`src/rtl/constraint_candidate_sampler.sv`:
```
// constraint_candidate_sampler
//   Generates pseudo-random candidate assignments for var_0..var_4 from a 64-bit
//   Galois LFSR. It feeds each candidate to an external combinational constraint
//   checker and retries until every cons_ok bit is set or MAX_TRIES candidates
//   have been tried. An accepted candidate is presented on a valid/ready stream.
//
// Ports
//   clk, rst            clock (rising edge), asynchronous active-high reset
//   seed_load, seed_in  reseed the LFSR while idle (a zero seed selects SEED)
//   start               request one satisfying sample (idle only)
//   var_0..var_4        current candidate, combinational slices of the LFSR
//   cons_ok             per-constraint truth bits from the checker
//   sample_valid/ready  output stream handshake, sample_data = accepted candidate
//   busy                request in flight
//   timeout             sticky: the last request ran out of tries
//   tries               candidates evaluated for the current/last request
module constraint_candidate_sampler #(
  parameter logic [63:0] SEED      = 64'h9E37_79B9_7F4A_7C15,
  parameter int unsigned MAX_TRIES = 1024,
  parameter int unsigned NUM_CONS  = 8
) (
  input  logic                clk,
  input  logic                rst,
  input  logic                seed_load,
  input  logic [63:0]         seed_in,
  input  logic                start,
  output logic [12:0]         var_0,
  output logic [12:0]         var_1,
  output logic [13:0]         var_2,
  output logic [13:0]         var_3,
  output logic [7:0]          var_4,
  input  logic [NUM_CONS-1:0] cons_ok,
  output logic                sample_valid,
  input  logic                sample_ready,
  output logic [61:0]         sample_data,
  output logic                busy,
  output logic                timeout,
  output logic [15:0]         tries
);

  // x^64 + x^63 + x^61 + x^60 + 1, right-shifting Galois form
  localparam logic [63:0] LfsrTaps = 64'hD800_0000_0000_0000;
  localparam logic [15:0] MaxTries = 16'(MAX_TRIES);

  typedef enum logic [1:0] {
    StIdle,
    StGen,
    StCheck,
    StHold
  } state_e;

  state_e      state_q, state_d;
  logic [63:0] lfsr_q, lfsr_d;
  logic        sample_valid_q, sample_valid_d;
  logic [61:0] sample_data_q, sample_data_d;
  logic        timeout_q, timeout_d;
  logic [15:0] tries_q, tries_d;

  logic [63:0] lfsr_step;
  logic [61:0] candidate;
  logic [15:0] tries_inc;

  always_comb begin
    lfsr_step = lfsr_q >> 1;
    if (lfsr_q[0]) begin
      lfsr_step = lfsr_step ^ LfsrTaps;
    end
  end

  assign candidate = lfsr_q[61:0];
  assign tries_inc = tries_q + 16'd1;

  assign var_0 = lfsr_q[12:0];
  assign var_1 = lfsr_q[25:13];
  assign var_2 = lfsr_q[39:26];
  assign var_3 = lfsr_q[53:40];
  assign var_4 = lfsr_q[61:54];

  always_comb begin
    state_d        = state_q;
    lfsr_d         = lfsr_q;
    sample_valid_d = sample_valid_q;
    sample_data_d  = sample_data_q;
    timeout_d      = timeout_q;
    tries_d        = tries_q;

    unique case (state_q)
      StIdle: begin
        // Reseeding wins over a simultaneous start, which is then dropped.
        if (seed_load) begin
          lfsr_d = (seed_in == 64'd0) ? SEED : seed_in;
        end else if (start) begin
          tries_d   = 16'd0;
          timeout_d = 1'b0;
          state_d   = StGen;
        end
      end
      StGen: begin
        lfsr_d  = lfsr_step;
        state_d = StCheck;
      end
      StCheck: begin
        tries_d = tries_inc;
        // A pass on the final try is still a success.
        if (&cons_ok) begin
          sample_data_d  = candidate;
          sample_valid_d = 1'b1;
          state_d        = StHold;
        end else if (tries_inc == MaxTries) begin
          timeout_d = 1'b1;
          state_d   = StIdle;
        end else begin
          state_d = StGen;
        end
      end
      StHold: begin
        if (sample_ready) begin
          sample_valid_d = 1'b0;
          state_d        = StIdle;
        end
      end
      default: begin
        state_d = StIdle;
      end
    endcase
  end

  always_ff @(posedge clk or posedge rst) begin
    if (rst) begin
      state_q        <= StIdle;
      lfsr_q         <= SEED;
      sample_valid_q <= 1'b0;
      sample_data_q  <= 62'd0;
      timeout_q      <= 1'b0;
      tries_q        <= 16'd0;
    end else begin
      state_q        <= state_d;
      lfsr_q         <= lfsr_d;
      sample_valid_q <= sample_valid_d;
      sample_data_q  <= sample_data_d;
      timeout_q      <= timeout_d;
      tries_q        <= tries_d;
    end
  end

  assign sample_valid = sample_valid_q;
  assign sample_data  = sample_data_q;
  assign timeout      = timeout_q;
  assign tries        = tries_q;
  assign busy         = (state_q != StIdle);

endmodule

```
`config.mk`:
```
export PLATFORM = ihp-sg13g2
export DESIGN_NAME = constraint_candidate_sampler
export DESIGN_NICKNAME = d
export VERILOG_FILES = /design/src/rtl/constraint_candidate_sampler.sv
export SDC_FILE = /design/constraint.sdc
export NUM_CORES = 1
export LEC_CHECK = 0
export BUFFER_PORTS_ARGS = -buffer_cell sg13g2_buf_2
export CAP_MARGIN = 25
export CORE_ASPECT_RATIO = 0.5
export CORE_MARGIN = 25
export CORE_UTILIZATION = 43
export DETAILED_ROUTE_END_ITERATION = 8
export GPL_TIMING_DRIVEN = 0
export PLACE_DENSITY_LB_ADDON = 0.15
export SETUP_SLACK_MARGIN = 0.15
export SLEW_MARGIN = 10
export SYNTH_ARGS = -nofsm -noshare
export SYNTH_HDL_FRONTEND = slang
export SYNTH_SLANG_ARGS = --single-unit
```
`constraint.sdc`:
```
create_clock -name clk -period 2.6 [get_ports clk]
set_input_delay 0.13 -clock clk [delete_from_list [all_inputs] [get_ports clk]]
set_output_delay 0.13 -clock clk [all_outputs]
set_load 0.02 [all_outputs]
```
==> impl_metrics.yaml, run 1 <==
outcome:
  status: "finished with violations"
  failed_checks: "max-fanout violations"
floorplanning:
  coreArea_sq_um: 29900
  fp-row-count: 32
  die_h_um: 174
  initial_core_util_pct: 44.2
  io_pins: 220
  die-area_sq_um: 51800
  taps: 0
  dieWidth_um: 298
yosys:
  synth_top_cells_by_area: "dfrbpq_1 54%, o21ai_1 5.4%, a22oi_1 5.2%"
  yosys-top-cells-count: "146 x dfrbpq_1, 88 x buf_1, 79 x o21ai_1"
  yosysUniqueCellTypes: 30
  synth.cell_area_sq_um: 13200
  synthMostInstantiatedCell: "dfrbpq_1"
  yosysTopAreaCell: "dfrbpq_1"
  ys.flop_type: "dfrbpq_1"
  ys_ff_latch: 146
  synthCells: 789
  yosys_warnings: 1
  syn_avg_cell_area_sq_um: 16.8
  synth_top_area_share_pct: 54.1
  seq_area_frac_synth_pct: 54.1
  syn_nets: 866
power:
  power.density_nw_per_um2: 519
  ir_worst_vdd_uv: 7710
  p_leak_nw: 871
  p_sw_mw: 2.63
  internal_power_mw: 6.69
  power_frac_clock_pct: 28.8
  sw_frac_of_total_pct: 28.2
  comb_power_share_pct: 25.6
  pwr-share-seq_pct: 45.6
clocking:
  clockRootBuffer: "buf_8"
  htreeDepth: 5
  clk_latency_ns: 0.37
  cts.path.max_buffers: 3
  clock_sinks: 146
  cts_setup_buffers: 0
  cts_tree: "done"
  clk_pin_slew_ns: 0.03
  cts_inserted_buffers: 49
global_route:
  grt_usage_pct: 9.92
  grt_pass1_vias: 7428
  grt_antenna_before_repair: 0
  grt_overflow: 0
  grt_pass1_wl_mm: 58.1
  grt_max_degree: 17
setup_path:
  path_class: "in2reg"
  reg2reg_depth: 10
  critPathLaunchType: "input pin"
  worstPathRequired_ns: 2.85
  r2r_end: "sample_data[14]"
  startpoint: "seed_in[29]"
  reg2reg_slack_ns: 0.90
  critPathMaxFanout: 8
  endpoint_kind: "flip-flop"
  worstPathArrival_ns: 2.22
  timing.rr.start: "state_q[0]"
  endpoint: "lfsr_q[11]"
placed_design:
  gp_congestion: 0.517
  dp_cells: 1080
  hpwl_mm: 32.1
  portBuffers: 218
timing:
  worst_pin_slew_ns: 0.339
  fin_crit_sh_pct: 75.9
  hold_violations: 0
  rsz0062_at_grt: "false"
  slew_violations: 0
  final.setup_skew_ns: 0.00579
  finalSetupTns_ns: 0
  fmax_mhz: 507
  max-slew-margin-rel_pct: 86.5
  setup_viol: 0
  final.min_clock_period_ns: 1.97
  drv_fanout: 1
routing:
  drtIter0Drc: 541
  wl_mm: 40.0
  vias: 7171
  drtAntennaViolNets: 0
  drc: 0
  dr.pass1.iters: 4
  wl_per_cell_um: 33.8
  viasPerCell: 6.06
cells_and_area:
  seqCellArea_sq_um: 7150
  diodes: 0
  area_growth_pct: 35.9
  multi_input_area_sq_um: 4750
  nNetsFinal: 1248
  drive_gt1_share_pct: 25.7
  fillers: 1631
  stdcell_count: 1183
job:
  cap_violations: 0
worst_hold_path:
  hold_class: "in2reg"
## routing by layer
metal,part of all wire (%),routed length (um),GRT usage (%),vias up
Metal1,-,-,-,3574
Metal2,54,21600,25.1,3364
Metal3,42,16800,15.3,213
Metal4,3.3,1320,0.0908,20
Metal5,0.64,255,0.230,-
## cell usage in the layout (no fill, tap or decap), types with 3 or more instances in the layout
cell	n
inv_1	55
nand2_1	65
o21ai_1	79
nor2_1	36
buf_1	161
and3_1	3
buf_8	41
nand3_1	10
a21oi_1	34
xor2_1	4
buf_4	4
buf_2	240
or2_1	3
nand2b_1	24
nor4_1	41
a22oi_1	63
mux2_1	25
nand4_1	9
dlygate4sd3_1	40
nand3b_1	15
a21o_1	7
xnor2_1	3
buf_16	16
nor2b_1	47
and2_1	3
nor3_1	3
dfrbpq_1	146
## per-stage QoR
stage          setup slack [ns]  power [mW]  cell area, sq um  utilization [%]  hold slack (ns)
2_1_floorplan             0.991        5.57             13200                -            0.260
5_1_grt                   0.475        9.73             18000             60.1           0.0316
3_3_place_gp              0.299        6.50             15200             50.8            0.272
4_1_cts                   0.647        9.34             18000             60.1           0.0145
3_5_place_dp              0.653        6.61             15700             52.6            0.281
6_report                  0.627        9.32             18000             60.1           0.0286
## logic make-up after synthesis
logic type	Yosys count	synth area share (%)
flops	146	54.1
xor+xnor	7	0.769
compound gates	185	13.8
mux	25	3.43
simple gates	262	17.9
buf+inv	164	9.94
## worst min path at each step
stage / startpoint / to / slack [ns] / depth (start not counted)
6_report: start / timeout / 0.03 / 4
5_1_grt: seed_in[61] / lfsr_q[61] / 0.03 / 4
4_1_cts: start / timeout / 0.01 / 4
3_5_place_dp: sample_data[43] / sample_data[43] / 0.28 / 2
3_3_place_gp: sample_data[50] / sample_data[50] / 0.27 / 2
2_1_floorplan: seed_in[10] / lfsr_q[10] / 0.26 / 2
## what timing repair did
item / 4_1_cts / 5_1_grt
hold buffers: 40 / 0
gates resized for setup: 0 / 0
hold endpoints to repair: 40 / 0
endpoints found under the setup margin: 0 / 0
## critical path, stage by stage
cell	delay, ns
dlygate4sd3_1	0.37
buf_2	0.09
nor4_1	0.32
nand4_1	0.22
nor4_1	0.18
buf_4	0.16
buf_1	0.22
buf_8	0.14
buf_1	0.19
nor4_1	0.10
nand2b_1	0.10
## cell type report
cell class	instances	area share (%)
Inverter	42	1.28
Multi-Input combinational cell	479	26.4
Buffer	122	6.04
Sequential cell	146	39.8
Timing Repair Buffer	331	17.6
Clock buffer	49	8.38
Clock inverter	14	0.424
## power by group through the flow
stage,Combinational (mW),Clock (mW),Sequential (mW)
floorplan,1.38,0,4.18
global placement,2.22,0,4.28
detailed placement,2.33,0,4.28
CTS,2.39,2.69,4.26
global route,2.61,2.80,4.32
finish,2.39,2.68,4.25
## flip-flops by register name (all words and copies together) (netlist names)
register / flops
lfsr_q: 64
sample_data: 62
tries: 16
state_q: 2
sample_valid: 1
timeout: 1
Power figures use the tool's default switching activity.
==> inputs of run 2 (changes only) <==
Clock period 2.6 ns to 1.9 ns, I/O delays scaled along.
==> run 2 against run 1 <==
  * The flow still finishes with violations (max-fanout violations)
  * Utilization up 0.38 points
  * Register-to-register slack got worse by 0.63 ns
  * Via count grew 1.0%
  * Combinational power increased by 37%
  * Clock power increased by 37%
  * Cell count grew 0.51%
  * Design area is 0.64% higher
  * Clock skew is essentially flat
  * Power increased by 37%
  * First-iteration DRC count fell by 8.5%
  * Hold slack worse by 0.011 ns
  * Largest cell class unchanged
  * Highest routed layer unchanged
==> impl_metrics.yaml, run 2 (synthesis gave the netlist of run 1 again) <==
timing:
  slew_violations: 0
  worst_pin_slew_ns: 0.392
  finalWorstSetupSlack_ns: 0.230
  fin_crit_sh_pct: 87.9
  max-slew-margin-rel_pct: 84.4
  fmax_mhz: 599
  final.min_clock_period_ns: 1.67
  setup_viol: 0
  final.setup_skew_ns: 0.00565
  finalSetupTns_ns: 0
  hold_violations: 0
  drv_fanout: 1
  rsz0062_at_grt: "false"
cells_and_area:
  stdcell_count: 1189
  largest-register: "lfsr_q"
  fillers: 1646
  final_cell_area_sq_um: 18100
  diodes: 0
  area_growth_pct: 36.8
  drive_gt1_share_pct: 25.9
  seqCellArea_sq_um: 7150
  multi_input_area_sq_um: 4760
  final_common_cell: "buf_2"
  final_cell_mix: "243 x buf_2, 158 x buf_1, 146 x dfrbpq_1, 79 x o21ai_1, 65 x nand2_1"
  nNetsFinal: 1254
  largest_register_ffs: 64
placed_design:
  post_dp_cell_area_sq_um: 15700
  portBuffers: 218
  gp_congestion: 0.517
  dp_cells: 1080
  hpwl_mm: 32.1
  post-place-ws_ns: -0.0118
setup_path:
  worstPathArrival_ns: 1.92
  slowest_stage: "dlygate4sd3_1"
  critPathLaunchType: "input pin"
  endpoint_kind: "flip-flop"
  worstPathRequired_ns: 2.15
  slowest_delay_ns: 0.38
  path_class: "in2reg"
  crit_chain: "dlygate4sd3_1, buf_2, nor4_1, nand4_1, nor4_1, buf_4, buf_2, buf_8, buf_1, nor4_1, nand2b_1"
  critPathMostFrequentCell: "nor4_1"
  critPathMaxFanout: 8
power:
  power.density_nw_per_um2: 707
  ir_worst_vdd_uv: 10600
  p_leak_nw: 863
global_route:
  grt_usage_pct: 9.99
  grt_overflow: 0
  grt_pass1_vias: 7444
  grt_antenna_before_repair: 0
  grt_max_degree: 17
  grt_pass1_wl_mm: 58.4
routing:
  drc: 0
  wl_per_cell_um: 33.9
  vias: 7246
  drtAntennaViolNets: 0
  viasPerCell: 6.09
  dr.pass1.iters: 4
  wl_mm: 40.3
  drtIter0Drc: 495
outcome:
  failed_checks: "max-fanout violations"
  status: "finished with violations"
clocking:
  cts_tree: "done"
  clock_sinks: 146
  clk_pin_slew_ns: 0.03
  cts_inserted_buffers: 49
  clockRootBuffer: "buf_8"
  cts.path.max_buffers: 3
  htreeDepth: 5
  clk_latency_ns: 0.37
worst_hold_path:
  hold_class: "in2reg"
floorplanning:
  coreArea_sq_um: 29900
  fp-row-count: 32
  initial_core_util_pct: 44.2
  die_h_um: 174
  io_pins: 220
  die-area_sq_um: 51800
  dieWidth_um: 298
  taps: 0
job:
  cap_violations: 0
run 2: path summary, 6_finish.rpt:
| path | cells past startpoint | from | slack [ns] | endpoint |
|---|---|---|---|---|
| max in group asynchronous | 7 | rst | 0.72 | sample_data[28] |
| worst max register to register | 10 | state_q[1] | 0.27 | lfsr_q[53] |
| min in group asynchronous | 4 | rst | 0.25 | tries[6] |
| worst min register to register | 2 | sample_data[40] | 0.28 | sample_data[40] |
| worst min-delay path | 4 | cons_ok[2] | 0.02 | state_q[1] |
| worst max-delay path | 11 | seed_in[59] | 0.23 | lfsr_q[11] |
run 2: layout make-up:
cell class              count  share of cell area, %
flip-flops and latches    146                   39.6
multi-input cells         479                   26.3
plain buffers             122                   6.00
inverters                  42                   1.27
clock inverters            14                  0.422
repair buffers            337                   18.1
clock buffers              49                   8.32
run 2: layer usage:
metal | vias to the layer above | wire (um) | global-route usage, %
Metal1 | 3583 | - | -
Metal2 | 3407 | 21800 | 25.3
Metal3 | 239 | 16900 | 15.3
Metal4 | 17 | 1410 | 0.173
Metal5 | - | 229 | 0.204
run 2: per-stage QoR:
step	total power, mW	utilization, %	hold slack, ns
global route	13.3	60.4	0.0143
floorplan	7.62	-	0.225
global placement	8.89	50.8	0.272
detailed placement	9.05	52.6	0.281
CTS	12.8	60.4	0.00635
finish	12.8	60.4	0.0175
run 2: repair_timing:
item,in CTS,in global routing
endpoints found under the setup margin,0,32
hold buffers,46,0
endpoints found under the hold margin,47,0
setup buffers,0,0
resized for setup,0,4
run 2: power by group:
part	internal [mW]	switching [mW]	total, mW
logic	1.39	1.89	3.28
clock network	2.52	1.16	3.67
registers	5.26	0.565	5.83
total	9.17	3.61	12.8
run 2: worst max-delay path: cells and delay by family:
family / cells / cell delay, ns
simple gates: 5 / 0.73
buf+inv: 6 / 1.09
==> inputs of run 3 (changes only) <==
Settings changed: CORE_MARGIN 25 to 18.
Clock period 1.9 ns to 1.4 ns, I/O delays scaled along.
==> run 3 against run 2 <==
  * The run still ends with max-fanout violations unresolved
  * Largest cell class unchanged
  * First-iteration DRC count rose by 14%
  * Sequential power rose by 36%
  * Die area fell by 12%
  * Utilization rose by 4.1 points
  * Power rose by 38%
  * Clock skew fell by 0.0016 ns
  * Critical path depth fell by 2
  * Wire length fell by 1.1%
  * Highest routed layer unchanged
  * Via count rose by 2.0%
  * Hold slack improved by 0.0036 ns
==> impl_metrics.yaml, run 3 (synthesis gave the netlist of run 1 again) <==
global_route:
  grt_antenna_before_repair: 0
  grt_usage_pct: 11.3
  grt_overflow: 0
  grt_pass1_vias: 7508
  grt_pass1_wl_mm: 58.1
  grt_max_degree: 17
routing:
  dr_wl_metal3_mm: 16.6
  metal2Wirelength_mm: 21.6
  drc: 0
  wl_per_cell_um: 32.8
  viasPerCell: 6.07
  drtAntennaViolNets: 0
  dr.pass1.iters: 4
  routed.top_layer: "Metal5"
  wl_metal4_mm: 1.62
  drtIter0Drc: 564
  vias: 7388
  wl_mm: 39.9
timing:
  rsz0062_at_grt: "true"
  max-slew-margin-rel_pct: 89.2
  setup_viol: 0
  worst_pin_slew_ns: 0.271
  fin_crit_sh_pct: 90.0
  fmax_mhz: 794
  drv_fanout: 1
  holdWs_ns: 0.0210
  hold_violations: 0
  final.min_clock_period_ns: 1.26
  slew_violations: 0
  finalSetupTns_ns: 0
  final.setup_skew_ns: 0.00408
clocking:
  clock_sinks: 146
  cts_inserted_buffers: 49
  clk_pin_slew_ns: 0.03
  cts_tree: "done"
  clk_latency_ns: 0.37
  htreeDepth: 5
  cts.path.max_buffers: 3
  clockRootBuffer: "buf_8"
cells_and_area:
  drive_gt1_share_pct: 31.5
  nNetsFinal: 1283
  area_growth_pct: 46.3
  stdcell_count: 1218
  multi_input_area_sq_um: 4980
  diodes: 0
  fillers: 1496
  largest-register: "lfsr_q"
  seqCellArea_sq_um: 7160
  largest_register_ffs: 64
  final_cell_mix: "250 x buf_2, 143 x dfrbpq_1, 137 x buf_1, 79 x o21ai_1, 64 x nand2_1"
  final_common_cell: "buf_2"
  final_cell_area_sq_um: 19300
setup_path:
  path_class: "reg2reg"
  reg2reg_depth: 9
  critPathMaxFanout: 8
  worstPathRequired_ns: 1.65
  critPathLaunchType: "flip-flop"
  worstPathArrival_ns: 1.51
  endpoint_kind: "flip-flop"
floorplanning:
  io_pins: 220
  initial_core_util_pct: 44.1
  die-area_sq_um: 45400
  die_h_um: 160
  taps: 0
  dieWidth_um: 284
  coreArea_sq_um: 30000
  fp-row-count: 32
outcome:
  failed_checks: "max-fanout violations"
  status: "finished with violations"
placed_design:
  dp_cells: 1081
  portBuffers: 218
  hpwl_mm: 30.4
  post_dp_cell_area_sq_um: 15700
  gp_congestion: 0.502
power:
  p_sw_mw: 4.98
  comb_power_share_pct: 26.7
  p_leak_nw: 836
  pwr-share-seq_pct: 45.0
  ir_worst_vdd_uv: 31100
  internal_power_mw: 12.7
  power_frac_clock_pct: 28.2
  total_power_mw: 17.6
  sw_frac_of_total_pct: 28.2
  power.density_nw_per_um2: 912
worst_hold_path:
  hold_class: "in2reg"
  hold_path_depth: 4
job:
  cap_violations: 0
[run 3: power by group through the flow]
stage	registers [mW]	logic [mW]	clock network [mW]
after floorplan	7.76	2.57	0
after global routing	8.07	5.11	5.19
after global placement	7.94	4.07	0
after detailed placement	7.95	4.28	0
final	7.95	4.72	4.98
after CTS	7.93	4.53	4.97
[run 3: repair_timing]
item | 4_1_cts | 5_1_grt
endpoints found under the setup margin | 123 | 122
hold buffers | 53 | 0
pin swaps | 4 | 6
gates resized for setup | 66 | 75
setup buffers | 9 | 12
hold endpoints to repair | 53 | 0
cloned | 0 | 0
[run 3: cell type report]
| type | instances | area share (%) |
|---|---|---|
| Multi-Input combinational cell | 479 | 25.7 |
| Clock buffer | 49 | 7.78 |
| Clock inverter | 14 | 0.394 |
| Timing Repair Buffer | 366 | 21.2 |
| Inverter | 42 | 1.21 |
| Sequential cell | 146 | 37.0 |
| Buffer | 122 | 6.70 |
[run 3: final timing paths]
path	to	slack, ns	from
min	lfsr_q[3]	0.02	seed_in[3]
max in group asynchronous	lfsr_q[36]	0.25	rst
min reg2reg	sample_data[46]	0.28	sample_data[46]
min in group asynchronous	tries[6]	0.22	rst
max	lfsr_q[24]	0.14	state_q[1]
max reg2reg	lfsr_q[24]	0.14	state_q[1]
[run 3: per-layer routing]
metal	vias up	GRT usage [%]
Metal5	-	0
Metal4	4	0.229
Metal3	244	17.3
Metal2	3486	29.0
Metal1	3654	-
[run 3: metrics by stage]
step | utilization (%) | setup slack (ns)
6_report | 64.6 | 0.141
2_1_floorplan | - | 0.198
3_3_place_gp | 50.7 | -0.00539
5_1_grt | 64.6 | 0.0903
3_5_place_dp | 52.5 | -0.489
4_1_cts | 62.2 | 0.155
[run 3: worst max-delay path: stages, from the launching register on]
cell,delay (ns)
dfrbpq_1,0.18
buf_8,0.08
inv_1,0.08
o21ai_1,0.07
buf_2,0.10
buf_1,0.12
buf_2,0.12
buf_4,0.11
nor4_1,0.17
nand2b_1,0.10
